<file path="config.mk">
export PLATFORM = asap7
export DESIGN_NAME = count_ctrl
export DESIGN_NICKNAME = d
export VERILOG_FILES = /design/src/rtl/count_ctrl.sv
export SDC_FILE = /design/constraint.sdc
export NUM_CORES = 1
export LEC_CHECK = 0
export BUFFER_PORTS_ARGS = -buffer_cell BUFx2_ASAP7_75t_R
export CAP_MARGIN = 20
export CORE_ASPECT_RATIO = 1.2
export CORE_MARGIN = 2.5
export CORE_UTILIZATION = 50
export CORNER = BC
export CTS_CLUSTER_DIAMETER = 15
export DETAILED_ROUTE_END_ITERATION = 16
export GPL_TIMING_DRIVEN = 0
export HOLD_SLACK_MARGIN = 10.0
export PLACE_DENSITY = 0.78
export SLEW_MARGIN = 10
export SYNTH_ARGS = -nofsm -noshare
export SYNTH_HDL_FRONTEND = slang
export SYNTH_SLANG_ARGS = --single-unit
</file>
<file path="constraint.sdc">
# times in ps, capacitances in fF
create_clock -name clkin -period 400 [get_ports clkin]
set_input_delay 40 -clock clkin [delete_from_list [all_inputs] [get_ports clkin]]
set_output_delay 40 -clock clkin [all_outputs]
set_load 10 [all_outputs]
</file>
<file path="src/rtl/count_ctrl.sv">
// count_ctrl: run controller for a two-digit BCD counter.
// Owns the count-step prescaler and sequences IDLE/RUN/PAUSE/DONE from
// single-cycle start/stop/pause command pulses (priority stop > pause > start).
// Optional build macro: AUTO_RELOAD_EN. When defined, the terminal step pulses
// done but the controller stays in RUN and wraps the count to 00 on the following step.
module count_ctrl #(
    parameter int unsigned DIV_N = 50000000,
    parameter int unsigned PRE_W = 26
) (
    input  logic       clkin,
    input  logic       clr,
    input  logic       start,
    input  logic       stop,
    input  logic       pause,
    input  logic [7:0] limit,
    output logic [3:0] tens,
    output logic [3:0] ones,
    output logic       tick,
    output logic       done,
    output logic       busy,
    output logic [1:0] state
);

    typedef enum logic [1:0] {
        S_IDLE  = 2'd0,
        S_RUN   = 2'd1,
        S_PAUSE = 2'd2,
        S_DONE  = 2'd3
    } state_t;

    localparam logic [PRE_W-1:0] PRE_MAX = PRE_W'(DIV_N - 1);

    state_t           state_q, state_d;
    logic [PRE_W-1:0] pre_q,   pre_d;
    logic [3:0]       tens_q,  tens_d;
    logic [3:0]       ones_q,  ones_d;
    logic [3:0]       lim_t_q, lim_t_d;
    logic [3:0]       lim_o_q, lim_o_d;
    logic             tick_q,  tick_d;
    logic             done_q,  done_d;
    logic             busy_q,  busy_d;

    logic [3:0]       inc_tens, inc_ones;
    logic [3:0]       nxt_tens, nxt_ones;
    logic             hit_limit;

    // Latched limit digits are clamped so the count can always reach them.
    function automatic logic [3:0] clamp9(input logic [3:0] d);
        return (d > 4'd9) ? 4'd9 : d;
    endfunction

    // BCD increment of the current count and the terminal-value compare.
    always_comb begin
        inc_tens = tens_q;
        inc_ones = ones_q + 4'd1;
        if (ones_q >= 4'd9) begin
            inc_ones = '0;
            inc_tens = (tens_q >= 4'd9) ? 4'd0 : tens_q + 4'd1;
        end
        nxt_tens = inc_tens;
        nxt_ones = inc_ones;
`ifdef AUTO_RELOAD_EN
        // Sitting on a non-zero limit: the next step wraps to 00. A limit of 00
        // wraps naturally at 99, so it needs no special case.
        if ({tens_q, ones_q} == {lim_t_q, lim_o_q} && {lim_t_q, lim_o_q} != 8'h00) begin
            nxt_tens = '0;
            nxt_ones = '0;
        end
`endif
        hit_limit = ({nxt_tens, nxt_ones} == {lim_t_q, lim_o_q});
    end

    // Next-state, prescaler, count and pulse generation.
    always_comb begin
        state_d = state_q;
        pre_d   = pre_q;
        tens_d  = tens_q;
        ones_d  = ones_q;
        lim_t_d = lim_t_q;
        lim_o_d = lim_o_q;
        tick_d  = 1'b0;
        done_d  = 1'b0;

        unique case (state_q)
            S_IDLE: begin
                if (start) begin
                    state_d = S_RUN;
                    pre_d   = '0;
                    tens_d  = '0;
                    ones_d  = '0;
                    lim_t_d = clamp9(limit[7:4]);
                    lim_o_d = clamp9(limit[3:0]);
                end
            end
            S_RUN: begin
                if (stop) begin
                    state_d = S_IDLE;
                    pre_d   = '0;
                end else if (pause) begin
                    state_d = S_PAUSE;
                end else if (pre_q == PRE_MAX) begin
                    pre_d  = '0;
                    tens_d = nxt_tens;
                    ones_d = nxt_ones;
                    tick_d = 1'b1;
                    if (hit_limit) begin
                        done_d = 1'b1;
`ifndef AUTO_RELOAD_EN
                        state_d = S_DONE;
`endif
                    end
                end else begin
                    pre_d = pre_q + PRE_W'(1);
                end
            end
            S_PAUSE: begin
                // Resume keeps the frozen prescaler so the step spacing is preserved.
                if (stop) begin
                    state_d = S_IDLE;
                    pre_d   = '0;
                end else if (start) begin
                    state_d = S_RUN;
                end
            end
            S_DONE: begin
                if (stop) begin
                    state_d = S_IDLE;
                    pre_d   = '0;
                end else if (start) begin
                    state_d = S_RUN;
                    pre_d   = '0;
                    tens_d  = '0;
                    ones_d  = '0;
                    lim_t_d = clamp9(limit[7:4]);
                    lim_o_d = clamp9(limit[3:0]);
                end
            end
            default: begin
                state_d = S_IDLE;
                pre_d   = '0;
            end
        endcase

        busy_d = (state_d == S_RUN) || (state_d == S_PAUSE);
    end

    // State and datapath registers with synchronous clear.
    always_ff @(posedge clkin) begin
        if (clr) begin
            state_q <= S_IDLE;
            pre_q   <= '0;
            tens_q  <= '0;
            ones_q  <= '0;
            lim_t_q <= '0;
            lim_o_q <= '0;
            tick_q  <= 1'b0;
            done_q  <= 1'b0;
            busy_q  <= 1'b0;
        end else begin
            state_q <= state_d;
            pre_q   <= pre_d;
            tens_q  <= tens_d;
            ones_q  <= ones_d;
            lim_t_q <= lim_t_d;
            lim_o_q <= lim_o_d;
            tick_q  <= tick_d;
            done_q  <= done_d;
            busy_q  <= busy_d;
        end
    end

    assign tens  = tens_q;
    assign ones  = ones_q;
    assign tick  = tick_q;
    assign done  = done_q;
    assign busy  = busy_q;
    assign state = state_q;

endmodule

</file>
======== Word-level counts from Yosys, hierarchy flattened ========
Index checks and enable logic that the tools add are counted.
storage, ports and cells
  memories kept ........................... 0
  memory bits (read-only) ................. 0
  bits in writable memories ............... 0
  bits in latches ......................... 0
  flip-flop bits (word level) ............. 47
  logic and storage cells ................. 80
  input bits .............................. 13
  output and inout bits ................... 13
cells by class
  bitwise gates (word level) .............. 2
  div/mod/pow operators ................... 0
  equal/unequal tests ..................... 13
  muxes and demuxes ....................... 39
  reduce and logical (&&, ||, !) cells .... 10
  add/sub/neg operators ................... 3
  multipliers ............................. 0
  shifts and indexed selects .............. 0
  $lt $le $gt $ge ......................... 4
operators by type and width
  kind                   number
  $mux 26                6
  $pmux 26 s4            1
  $mux 4                 19
  $add 26x1->26 const B  1
  $eq 26x26->1 const B   1
  $pmux 4 s3             2
  $pmux 4 s2             2
  $mux 2                 6
  $ne 2x2->1 const B     5
  $add 4x1->4 const B    2
  $eq 8x8->1             1
  $ge 4x4->1 const B     2
  $gt 4x4->1 const B     2
  $eq 2x2->1 const B     3
  $pmux 2 s3             1
  $reduce_and 5->1       1
  $reduce_or 5->1        1
  $eq 2x1->1 const B     2
  $reduce_and 2->1       2
  $reduce_or 4->1        1
  $ne 3x3->1 const B     1
  $reduce_bool 3->1      1
  $logic_not 2->1        1
  $mux 1                 2
  other kinds (4)        5

======== Depth between registers and ports, before layout ========
Gate-level depths: netlist (run 1).
  depth in word-level cells ............... 11
  depth in mapped cells ................... 10
  gate-level depth less buffers ........... 7

======== Worst setup path after synthesis (run 1) ========
Ideal clock, no wire load.
  path kind ............................... flip-flop to flip-flop
  start point ............................. register pre_q[0]
  end point ............................... register pre_q[18]
  data required time ...................... 389.9 ps
  arrival time ............................ 256.8 ps
  path buffers ............................ 2
  setup slack ............................. 133.1 ps
  cell stages (with the launch flop) ...... 9
  library setup time ...................... 10.1 ps
  clock period less this slack ............ 266.9 ps
  cells stage by stage .................... DFFHQNx1 OR3x2 OR5x1 OR5x1 BUFx3 NAND2x1 BUFx4f OAI21x1 OA211x2
between the ends
  longest elaborated chain between the ends .. 5
  elaborated cells on any way between the ends .. 6
  classes of those cells .................. add/sub (1); eq/ne (1); mux (4)
RTL lines
  what                                                  RTL line  source
  from (decl)                                           34        logic [PRE_W-1:0] pre_q, pre_d;
  from (signal assigned)                                161       pre_q <= pre_d;
  $add 26x1->26 / $eq 26x26->1 (equally long branches)  113, 101
  $mux 26 *                                             101       end else if (pre_q == PRE_MAX) begin
  $mux 26 *                                             99        end else if (pause) begin
  $mux 26 *                                             96        if (stop) begin
  $pmux 26 s4 *                                         84        unique case (state_q)
Every way passes the cells marked *; elsewhere a longest branch is shown, timed or not. The select of a mux whose other input is x is not followed.
A chain may end at the register's enable or synchronous reset.

======== Final worst setup path (run 1) ========
  start point ............................. register pre_q[0]
  end point ............................... register pre_q[23]
Same word-level chain as after synthesis.

==> results of run 1 <==
[per-stage QoR]
| stage | hold slack (ps) | cell area (µm²) | utilization (%) | instances | setup slack [ps] |
|---|---|---|---|---|---|
| global placement | 45.0 | 49.6 | 55.7 | 486 | 113 |
| finish | 11.2 | 50.2 | 56.3 | 494 | 112 |
| CTS | 12.0 | 50.2 | 56.3 | 494 | 115 |
| global route | 11.0 | 50.2 | 56.3 | 494 | 105 |
| floorplan | 43.0 | 45.8 | - | 387 | 133 |
| detailed placement | 44.5 | 49.6 | 55.7 | 486 | 112 |
[area by class of cell]
cell class,instances,area [µm²]
Clock buffer,6,0.437
Buffer,25,2.14
Tap cell,76,2.22
Inverter,45,1.97
Timing Repair Buffer,23,1.68
Sequential cell,47,13.7
Fill cell,509,39.0
Multi-Input combinational cell,270,27.9
Clock inverter,2,0.146
[logic make-up (layout without fill, tap and decap cells)]
family          count (synthesis)  in the layout  share of synthesized area (%)
compound gates                110            110                           26.3
xor+xnor                        4              4                           1.40
buf+inv                        70            101                           8.99
flops                          47             47                           30.0
simple gates                  156            156                           33.3
[state kept, by name, indices dropped and copies added, names as in the netlist]
register	count
pre_q	26
lim_o_q	4
lim_t_q	4
ones	4
tens	4
state	2
busy	1
done	1
tick	1
[report_power, final]
group / total [µW] / internal, µW / switching [µW]
Sequential: 184 / 181 / 2.74
Clock: 84.2 / 23.2 / 61.0
Combinational: 67.6 / 28.1 / 39.5
[worst max-delay path, cell delays in order, from the launching register on]
cell and delay, ps:
DFFHQNx1 56, OR3x2 40, OR5x1 46, OR5x1 33
BUFx3 19, NAND2x1 29, BUFx4f 28, OAI21x1 7
OA211x2 26
[layer usage]
| layer | wire [µm] | up-vias | share of wire [%] | GRT usage [%] |
|---|---|---|---|---|
| M7 | 0 | - | 0 | 0 |
| M5 | 31 | 0 | 3.3 | 1.51 |
| M1 | - | 1433 | - | - |
| M2 | 345 | 1864 | 36 | 11.1 |
| M6 | 0 | 0 | 0 | 0 |
| M4 | 73 | 22 | 7.7 | 1.19 |
| M3 | 503 | 155 | 53 | 11.8 |
[layout by cell type, fill, tap and decap left out, types with 15 or more instances in the layout]
master / instances
NAND2x1: 26
AOI21x1: 20
INVx1: 45
BUFx2: 46
AO21x1: 39
OR3x1: 21
OAI21x1: 16
DFFHQNx1: 47
AND3x1: 21
OA21x2: 15
[how the worst max path moves through the flow]
stage | to | slack, ps | startpoint | cells after the start
6_report | pre_q[23]$_SDFFE_PP0P_ | 112 | pre_q[0]$_SDFFE_PP0P_ | 8
5_1_grt | pre_q[23]$_SDFFE_PP0P_ | 105 | pre_q[0]$_SDFFE_PP0P_ | 8
4_1_cts | pre_q[11]$_SDFFE_PP0P_ | 115 | pre_q[0]$_SDFFE_PP0P_ | 8
3_5_place_dp | pre_q[23]$_SDFFE_PP0P_ | 112 | pre_q[0]$_SDFFE_PP0P_ | 8
3_3_place_gp | pre_q[18]$_SDFFE_PP0P_ | 113 | pre_q[0]$_SDFFE_PP0P_ | 8
2_1_floorplan | pre_q[18]$_SDFFE_PP0P_ | 133 | pre_q[0]$_SDFFE_PP0P_ | 8
==> metrics.md, run 1 <==
| Metric | Value |
|---|---|
| Post-Route Setup TNS | 0 ps |
| Vias per cell | 7.03 |
| Peak supply drop | 2.15 mV |
| Worst-case reg-to-reg path depth | 8 |
| Most frequent cells after synthesis | 47 x DFFHQNx1, 45 x INVx1, 39 x AO21x1 |
| Synth area leader | DFFHQNx1 |
| Core area | 89.2 µm² |
| Share of Yosys cell area claimed by the top area cell type | 30.0% |
| Final-report max-slew violation count | 0 |
| Die width | 13.7 µm |
| Vias after detailed routing | 3,474 |
| CTS Root Cell | BUFx2 |
| First-pass GRT wire length | 1530 µm |
| Slew margin rel. | 81.7% |
| Register area share after synthesis | 30.0% |
| Drt drc | 0 |
| Post-synthesis async set-or-reset flop share | 0% |
| GPL Wtd Cong | 0.533 |
| Setup Crit Path Kind | reg2reg |
| Synth area leaders | DFFHQNx1 30%, AO21x1 7.5%, AOI21x1 5.1% |
| Synthesis Warnings | 1 |
| RR Endpoint | pre_q[23]$_SDFFE_PP0P_ |
| Global Route Usage Sum | 5.34% |
| Cell with the most instances after synthesis | DFFHQNx1 |
| Avg Cell Area, Syn | 0.118 µm² |
| CP Max Fanout | 10 |
| Largest net degree at the start of global routing | 15 |
| Nets | 430 |
| Unrepaired setup endpoints after global routing | false |
| Number of global-route vias before repair | 3,165 |
| Synth cell types | 37 |
| Die area | 213 µm² |
| FMAX | 3470 MHz |
| Hold Crit Depth | 2 |
| Critical Path RT | 443 ps |
| PD cells | 6680 mW/mm² |
| Diodes inserted | 0 |
| Setup slack on the worst flop-to-flop path | 112 ps |
| Cells after Synth | 387 |
| Routed WL per cell | 1.93 µm |
| Clock skew | 4.54 ps |
| Final setup viols | 0 |
| # Post-CTS Setup Buffers | 0 |
| Worst-Skew Late Latency | 43 ps |
| Mapped Area | 45.8 µm² |
| Top Ports | 26 |
| CP endpoint kind | flip-flop |
| Cts hold-fix bufs | 0 |
| Iteration-0 DRC count of the detailed router | 81 |
| Min Tclk post-route | 288 ps |
| Startpoint types | flip-flop |
| PortBufs | 23 |
| CTS tree | done |
| Hold Startpoint | clr |
| P&R area growth vs syn | 9.78% |
| Final antenna-violating net count | 0 |
| Routed wire length | 953 µm |
| WP data arrival | 331 ps |
| Hold/Removal Path Class | in2reg |
| Final Hold Violating Endpoints | 0 |
| DRT Pass-1 Iters | 3 |
| Max Cap Viol | 0 |
| CTS buffer count | 5 |
| Clk buf depth | 2 |
| H-tree depth | 2 |
| Status | finished, final reports clean |
| Worst slew pin tran | 58.4 ps |
| Die Y | 15.5 µm |
| Synth Flop Type | DFFHQNx1 |
| Clock transition at path regs | 32 ps |
| Ratio of cells with drive above 1 in the final layout | 28.7% |
| Syn_nets | 400 |
| Seq cells post-synth | 47 |
| Post-cts resize count | 0 |
| Final worst path period share | 72.1% |
| RR Startpoint | pre_q[0]$_SDFFE_PP0P_ |
| Clock sink count | 47 |
| Lkg Pwr | 0.0321 µW |
| WHS Endpoint | pre_q[15]$_SDFFE_PP0P_ |
| Gr ovfl total | 0 |
| FP Rows | 38 |
| Total power | 335 µW |
| Initial Util | 51.3% |
| Dpl hpwl | 733 µm |
No activity file was read; power rests on OpenSTA's default activity.
==> run 2, diff against run 1 <==
- PLACE_DENSITY: 0.78 -> 0.81
- clock period: 400 -> 234 ps (I/O delays scaled with it)
==> run 2 against run 1 <==
Net effect: the flow now finishes with violations (setup timing); hold slack improved by 2.9 ps; critical endpoint is now pre_q[22]$_SDFFE_PP0P_; via count is 11% higher; sequential power increased by 71%; critical path depth down 1; clock-buffer cell count stayed put; power grew 70%; first-iteration DRC count rose by 6.2%; sequential cell count unchanged; die area unchanged.
==> metrics.md, run 2 (synthesized netlist as in run 1, its figures left out) <==
| Metric | Value |
|---|---|
| DRT Pass-1 Iters | 4 (was 3) |
| Worst setup margin | -6.29 ps (was 112 ps) |
| Critical Path RT | 273 ps (was 443 ps) |
| PortBufs | 23 (unchanged) |
| Clock transition at path regs | 29 ps (was 32 ps) |
| Die width | 13.7 µm (unchanged) |
| Min Tclk post-route | 240 ps (was 288 ps) |
| WHS Endpoint | state[1]$_SDFF_PP0_ (was pre_q[15]$_SDFFE_PP0P_) |
| Unrepaired setup endpoints after global routing | true (was false) |
| Fin Hold WS | 14.1 ps (was 11.2 ps) |
| Hold Crit Depth | 3 (was 2) |
| Hold/Removal Path Class | in2reg (unchanged) |
| Hold Startpoint | stop (was clr) |
| Clk buf depth | 2 (unchanged) |
| First-pass GRT wire length | 1610 µm (was 1530 µm) |
| Biggest register | pre_q (unchanged) |
| RR Startpoint | pre_q[0]$_SDFFE_PP0P_ (unchanged) |
| Final setup viols | 9 (was 0) |
| Slew margin rel. | 81.5% (was 81.7%) |
| Final worst path period share | 103% (was 72.1%) |
| Final-report max-slew violation count | 0 (unchanged) |
| Vias after detailed routing | 3,845 (was 3,474) |
| Drt drc | 0 (unchanged) |
| P&R area growth vs syn | 21.8% (was 9.78%) |
| Die Y | 15.5 µm (unchanged) |
| GPL Wtd Cong | 0.528 (was 0.533) |
| Peak supply drop | 3.48 mV (was 2.15 mV) |
| Iteration-0 DRC count of the detailed router | 86 (was 81) |
| CTS tree | done (unchanged) |
| CTS Root Cell | BUFx2 (unchanged) |
| Clock skew | 4.12 ps (was 4.54 ps) |
| CP Max Fanout | 6 (was 10) |
| Diodes inserted | 0 (unchanged) |
| Number of flip-flops in the largest register | 26 (unchanged) |
| Final Hold Violating Endpoints | 0 (unchanged) |
| Dpl hpwl | 720 µm (was 733 µm) |
| Max Cap Viol | 0 (unchanged) |
| Global Route Usage Sum | 5.55% (was 5.34%) |
| Routed WL per cell | 1.92 µm (was 1.93 µm) |
| FP Rows | 38 (unchanged) |
| CP endpoint kind | flip-flop (unchanged) |
| Gr ovfl total | 0 (unchanged) |
| Ratio of cells with drive above 1 in the final layout | 40.9% (was 28.7%) |
| PD cells | 10,200 mW/mm² (was 6680 mW/mm²) |
| Final core utilization | 62.5% (was 56.3%) |
| Status | finished, violations left (was finished, final reports clean) |
| Fill cell count | 461 (was 509) |
| Setup Crit Path Kind | reg2reg (unchanged) |
| Top Ports | 26 (unchanged) |
| Nets | 481 (was 430) |
| Number of global-route vias before repair | 3,475 (was 3,165) |
| Core area | 89.2 µm² (unchanged) |
| Startpoint types | flip-flop (unchanged) |
| Setup slack on the worst flop-to-flop path | -6 ps (was 112 ps) |
| Lkg Pwr | 0.0413 µW (was 0.0321 µW) |
| Initial Util | 51.3% (unchanged) |
| Worst slew pin tran | 59.1 ps (was 58.4 ps) |
| Die area | 213 µm² (unchanged) |
| Final antenna-violating net count | 0 (unchanged) |
| CTS buffer count | 5 (unchanged) |
| H-tree depth | 2 (unchanged) |
| Commonest cells after routing, fill and taps aside | 54 x BUFx2, 42 x DFFHQNx1, 39 x AO21x1, 39 x BUFx3, 38 x INVx1 (was 47 x DFFHQNx1, 46 x BUFx2, 45 x INVx1) |
| Most common cell after layout, fill and taps aside | BUFx2 (was DFFHQNx1) |
| Largest net degree at the start of global routing | 13 (was 15) |
| Clock sink count | 47 (unchanged) |
| FMAX | 4160 MHz (was 3470 MHz) |
| RR Endpoint | pre_q[22]$_SDFFE_PP0P_ (was pre_q[23]$_SDFFE_PP0P_) |
| Worst-Skew Late Latency | 41 ps (was 43 ps) |
| Vias per cell | 7.08 (was 7.03) |
| Worst-case reg-to-reg path depth | 7 (was 8) |
| Routed wire length | 1040 µm (was 953 µm) |
| WP data arrival | 280 ps (was 331 ps) |
| Failing checks | setup timing |
[run 2: cell count changes in the layout (fill, tap and decap cells not counted), moves of 5 or more]
cell / change
BUFx2: +8
BUFx3: +36
BUFx6f: +8
DFFHQNx1: -5
DFFHQNx2: +5
INVx1: -7
INVx2: +6
[run 2: how the worst max path moves through the flow]
stage / slack (ps) / end / start / cells after the start
finish: -6 / pre_q[22]$_SDFFE_PP0P_ / pre_q[0]$_SDFFE_PP0P_ / 7
global route: -10 / pre_q[22]$_SDFFE_PP0P_ / pre_q[0]$_SDFFE_PP0P_ / 7
CTS: -11 / pre_q[22]$_SDFFE_PP0P_ / pre_q[0]$_SDFFE_PP0P_ / 7
detailed placement: -38 / tens[0]$_SDFFE_PP0P_ / pre_q[0]$_SDFFE_PP0P_ / 8
global placement: -37 / tens[0]$_SDFFE_PP0P_ / pre_q[0]$_SDFFE_PP0P_ / 8
floorplan: -28 / tens[0]$_SDFFE_PP0P_ / pre_q[0]$_SDFFE_PP0P_ / 8
[run 2: layout make-up]
class / count / area, µm² / area share (%)
Tap cell: 76 / 2.22 / 3.98
Clock buffer: 6 / 0.437 / 0.785
Buffer: 23 / 2.43 / 4.37
Sequential cell: 47 / 13.8 / 24.7
Timing Repair Buffer: 76 / 6.31 / 11.3
Inverter: 45 / 2.08 / 3.74
Multi-Input combinational cell: 270 / 28.5 / 51.1
[run 2: routing by layer]
metal  GRT usage (%)  wire, µm  part of all wire (%)
M7                 0         0                     0
M2              11.1       371                    36
M5              1.25        27                   2.6
M4              1.25        70                   6.7
M3              12.8       573                    55
M6                 0         0                     0
[run 2: per-stage QoR]
stage / std cells / setup TNS, ps / setup slack [ps] / power (µW) / cell area, µm²
CTS: 528 / -35.2 / -10.9 / 566 / 54.4
finish: 543 / -17.9 / -6.29 / 569 / 55.7
global placement: 486 / -893 / -37.0 / 441 / 50.2
global route: 543 / -81.6 / -10.2 / 582 / 55.7
detailed placement: 486 / -944 / -38.2 / 442 / 50.2
floorplan: 387 / -525 / -27.8 / 423 / 46.3
[run 2: what timing repair did]
item                                   in CTS  in global routing
hold buffers                                9                  0
pin swaps                                  16                 10
endpoints found under the hold margin       9                  0
setup endpoints to repair                  34                 27
gates cloned                                1                  1
gates resized for setup                    19                  1
setup buffers                              28                 15
[run 2: where the power goes]
group	leakage (µW)	internal, µW	total [µW]	switching [µW]
Clock	0.000261	34.7	127	92.7
Combinational	0.0331	56.5	128	71.5
Sequential	0.00794	309	314	4.70
Total	0.0413	400	569	169
[run 2: critical path, cell delays in order, from the launching register on]
cell and delay [ps]:
DFFHQNx2 46, OR3x2 29, OR5x2 48, OR4x2 38, OR4x1 35, NAND2x1 10
OA211x2 21, NOR3x1 10
==> run 3, diff against run 2 <==
- CORE_UTILIZATION: 50 -> 55
- CTS_BUF_LIST: default -> BUFx4_ASAP7_75t_R BUFx8_ASAP7_75t_R BUFx16f_ASAP7_75t_R
- MAX_ROUTING_LAYER: default -> M5
- PLACE_DENSITY: 0.81 -> 0.87
==> run 3 against run 2 <==
Net effect: the flow still finishes with violations (setup timing); clock-buffer cell count shrank 1; sequential share of layout area is essentially flat; non-clock buffer count shrank 3; sequential cell count is the same; via count shrank 0.44%; critical endpoint unchanged.
==> metrics.md, run 3 (synthesized netlist as in run 1, its figures left out) <==
| Metric | Value |
|---|---|
| Status | finished, violations left (unchanged) |
| Failing checks | setup timing (unchanged) |
| CP Max Fanout | 6 (unchanged) |
| Net Sw Frac | 30.3% (was 29.7%) |
| PortBufs | 23 (unchanged) |
| Final setup viols | 5 (was 9) |
| Routed wire length | 1040 µm (about the same) |
| Iteration-0 DRC count of the detailed router | 89 (was 86) |
| Vias after detailed routing | 3,828 (was 3,845) |
| Global Route Usage Sum | 7.86% (was 5.55%) |
| Commonest cells after routing, fill and taps aside | 44 x BUFx2, 41 x DFFHQNx1, 39 x AO21x1 (was 54 x BUFx2, 42 x DFFHQNx1, 39 x AO21x1, 39 x BUFx3, 38 x INVx1) |
| Vias per cell | 7.12 (was 7.08) |
| Final-report max-slew violation count | 0 (unchanged) |
| Worst-Skew Late Latency | 44 ps (was 41 ps) |
| Min Tclk post-route | 239 ps (was 240 ps) |
| WL M3 | 579 µm (was 573 µm) |
| Post-Route Setup TNS | -11.9 ps (was -17.9 ps) |
| Worst slack at placement | -37.9 ps (was -38.2 ps) |
| Ratio of cells with drive above 1 in the final layout | 41.0% (was 40.9%) |
| Final antenna-violating net count | 0 (unchanged) |
| Gr ovfl total | 0 (unchanged) |
| FP Rows | 36 (was 38) |
| Max Cap Viol | 0 (unchanged) |
| Clk buf depth | 2 (unchanged) |
| Worst setup margin | -5.09 ps (was -6.29 ps) |
| Die Y | 15.0 µm (was 15.5 µm) |
| Number of flip-flops in the largest register | 26 (unchanged) |
| Peak supply drop | 3.16 mV (was 3.48 mV) |
| Post-Layout Inst Area | 55.8 µm² (was 55.7 µm²) |
| Top Ports | 26 (unchanged) |
| Slew margin rel. | 81.8% (was 81.5%) |
| Dpl hpwl | 726 µm (was 720 µm) |
| Final core utilization | 69.5% (was 62.5%) |
| Diodes inserted | 0 (unchanged) |
| Worst slew pin tran | 58.3 ps (was 59.1 ps) |
| Lkg Pwr | 0.0413 µW (about the same) |
| WP data arrival | 283 ps (was 280 ps) |
| Critical Path RT | 278 ps (was 273 ps) |
| Fin Hold WS | 11.3 ps (was 14.1 ps) |
| Nets | 478 (was 481) |
| Hold/Removal Path Class | in2reg (unchanged) |
| P&R area growth vs syn | 22.0% (was 21.8%) |
| Startpoint types | flip-flop (unchanged) |
| Final Hold Violating Endpoints | 0 (unchanged) |
| Routed WL per cell | 1.94 µm (was 1.92 µm) |
| FMAX | 4180 MHz (was 4160 MHz) |
| CTS Root Cell | BUFx4 (was BUFx2) |
| DP Area | 50.1 µm² (was 50.2 µm²) |
| Die width | 13.3 µm (was 13.7 µm) |
| Comb pwr share | 21.4% (was 22.5%) |
| M2 wire length | 358 µm (was 371 µm) |
| Most common cell after layout, fill and taps aside | BUFx2 (unchanged) |
| NetSw | 185 µW (was 169 µW) |
| Sequential cell fraction of total power | 51.2% (was 55.1%) |
| CTS tree | done (unchanged) |
| Clock Power Share | 27.4% (was 22.4%) |
| Largest net degree at the start of global routing | 16 (was 13) |
| Number of global-route vias before repair | 3,621 (was 3,475) |
| M4 wire length | 73 µm (was 70 µm) |
| H-tree depth | 2 (unchanged) |
| Core area | 80.3 µm² (was 89.2 µm²) |
| Final worst path period share | 102% (was 103%) |
| Setup Crit Path Kind | reg2reg (unchanged) |
| Clock skew | 3.50 ps (was 4.12 ps) |
| Clock transition at path regs | 22 ps (was 29 ps) |
| Die area | 200 µm² (was 213 µm²) |
| Biggest register | pre_q (unchanged) |
| Fill cell count | 398 (was 461) |
| Clock sink count | 47 (unchanged) |
| Design internal power | 426 µW (was 400 µW) |
| PD cells | 11,000 mW/mm² (was 10,200 mW/mm²) |
| Drt drc | 0 (unchanged) |
| Initial Util | 57.0% (was 51.3%) |
| DRT Pass-1 Iters | 4 (unchanged) |
| GPL Wtd Cong | 0.595 (was 0.528) |
| CP endpoint kind | flip-flop (unchanged) |
| First-pass GRT wire length | 1640 µm (was 1610 µm) |
| Unrepaired setup endpoints after global routing | true (unchanged) |
| CTS buffer count | 5 (unchanged) |
==> run 3: changes by cell type in the layout (fill, tap and decap cells not counted) <==
cell and change:
BUFx2 -10, BUFx4 +5, BUFx4f +2, BUFx3 -1
DFFHQNx1 -1, DFFHQNx2 +1, INVx2 +1, INVx3 +1
INVx5 +1, NAND2x1 -1, NAND2x2 +1, OR3x1 +1
OR3x2 -1
==> run 3: stage by stage <==
| step | total power, µW | instances |
|---|---|---|
| after floorplan | 423 | 387 |
| after global placement | 441 | 482 |
| after detailed placement | 442 | 482 |
| after CTS | 603 | 522 |
| after global routing | 625 | 538 |
| final | 611 | 538 |
==> run 3: power by group through the flow <==
stage / Combinational (µW) / Clock [µW] / Sequential [µW]
3_5_place_dp: 116 / 0 / 326
4_1_cts: 121 / 168 / 313
6_report: 131 / 167 / 313
2_1_floorplan: 97.3 / 0 / 325
3_3_place_gp: 115 / 0 / 326
5_1_grt: 135 / 176 / 314
==> run 3: layer usage <==
metal  part of all wire, %  global-route usage, %  up-vias
M5                     2.9                   1.52        0
M4                     7.0                   1.05       28
M3                      56                   14.0      206
M7                       0                      -        -
M2                      34                   12.2     2065
M6                       0                      -        0
M1                       -                      -     1529
==> run 3: layout make-up <==
type	count	area (µm²)	share of cell area, %
Multi-Input combinational cell	270	28.5	51.1
Sequential cell	47	13.8	24.7
Timing Repair Buffer	73	6.17	11.0
Buffer	23	2.43	4.36
Tap cell	72	2.10	3.76
Inverter	45	2.08	3.73
Clock buffer	5	0.510	0.914
Clock inverter	3	0.233	0.418
==> run 3: timing repair <==
item | 4_1_cts | 5_1_grt
hold buffers | 8 | 0
hold endpoints to repair | 9 | 0
setup buffers | 25 | 15
pin swaps | 18 | 16
endpoints found under the setup margin | 34 | 30
cloned | 1 | 1
resized for setup | 14 | 12
==> run 3: path summary, 6_finish.rpt <==
check                               from                endpoint  slack, ps  cells after the start
setup / recovery   pre_q[0]$_SDFFE_PP0P_  pre_q[22]$_SDFFE_PP0P_         -5                      7
hold / removal                      stop     state[1]$_SDFF_PP0_         11                      3
setup reg to reg   pre_q[0]$_SDFFE_PP0P_  pre_q[22]$_SDFFE_PP0P_         -5                      7
hold reg to reg   pre_q[21]$_SDFFE_PP0P_  pre_q[21]$_SDFFE_PP0P_         51                      2
==> run 3: critical path, cell delays in order, from the launching register on <==
cell and delay, ps:
DFFHQNx2 45, OR3x2 29, OR5x2 48, OR4x2 39
OR4x1 36, NAND2x1 10, OA211x2 21, NOR3x1 10
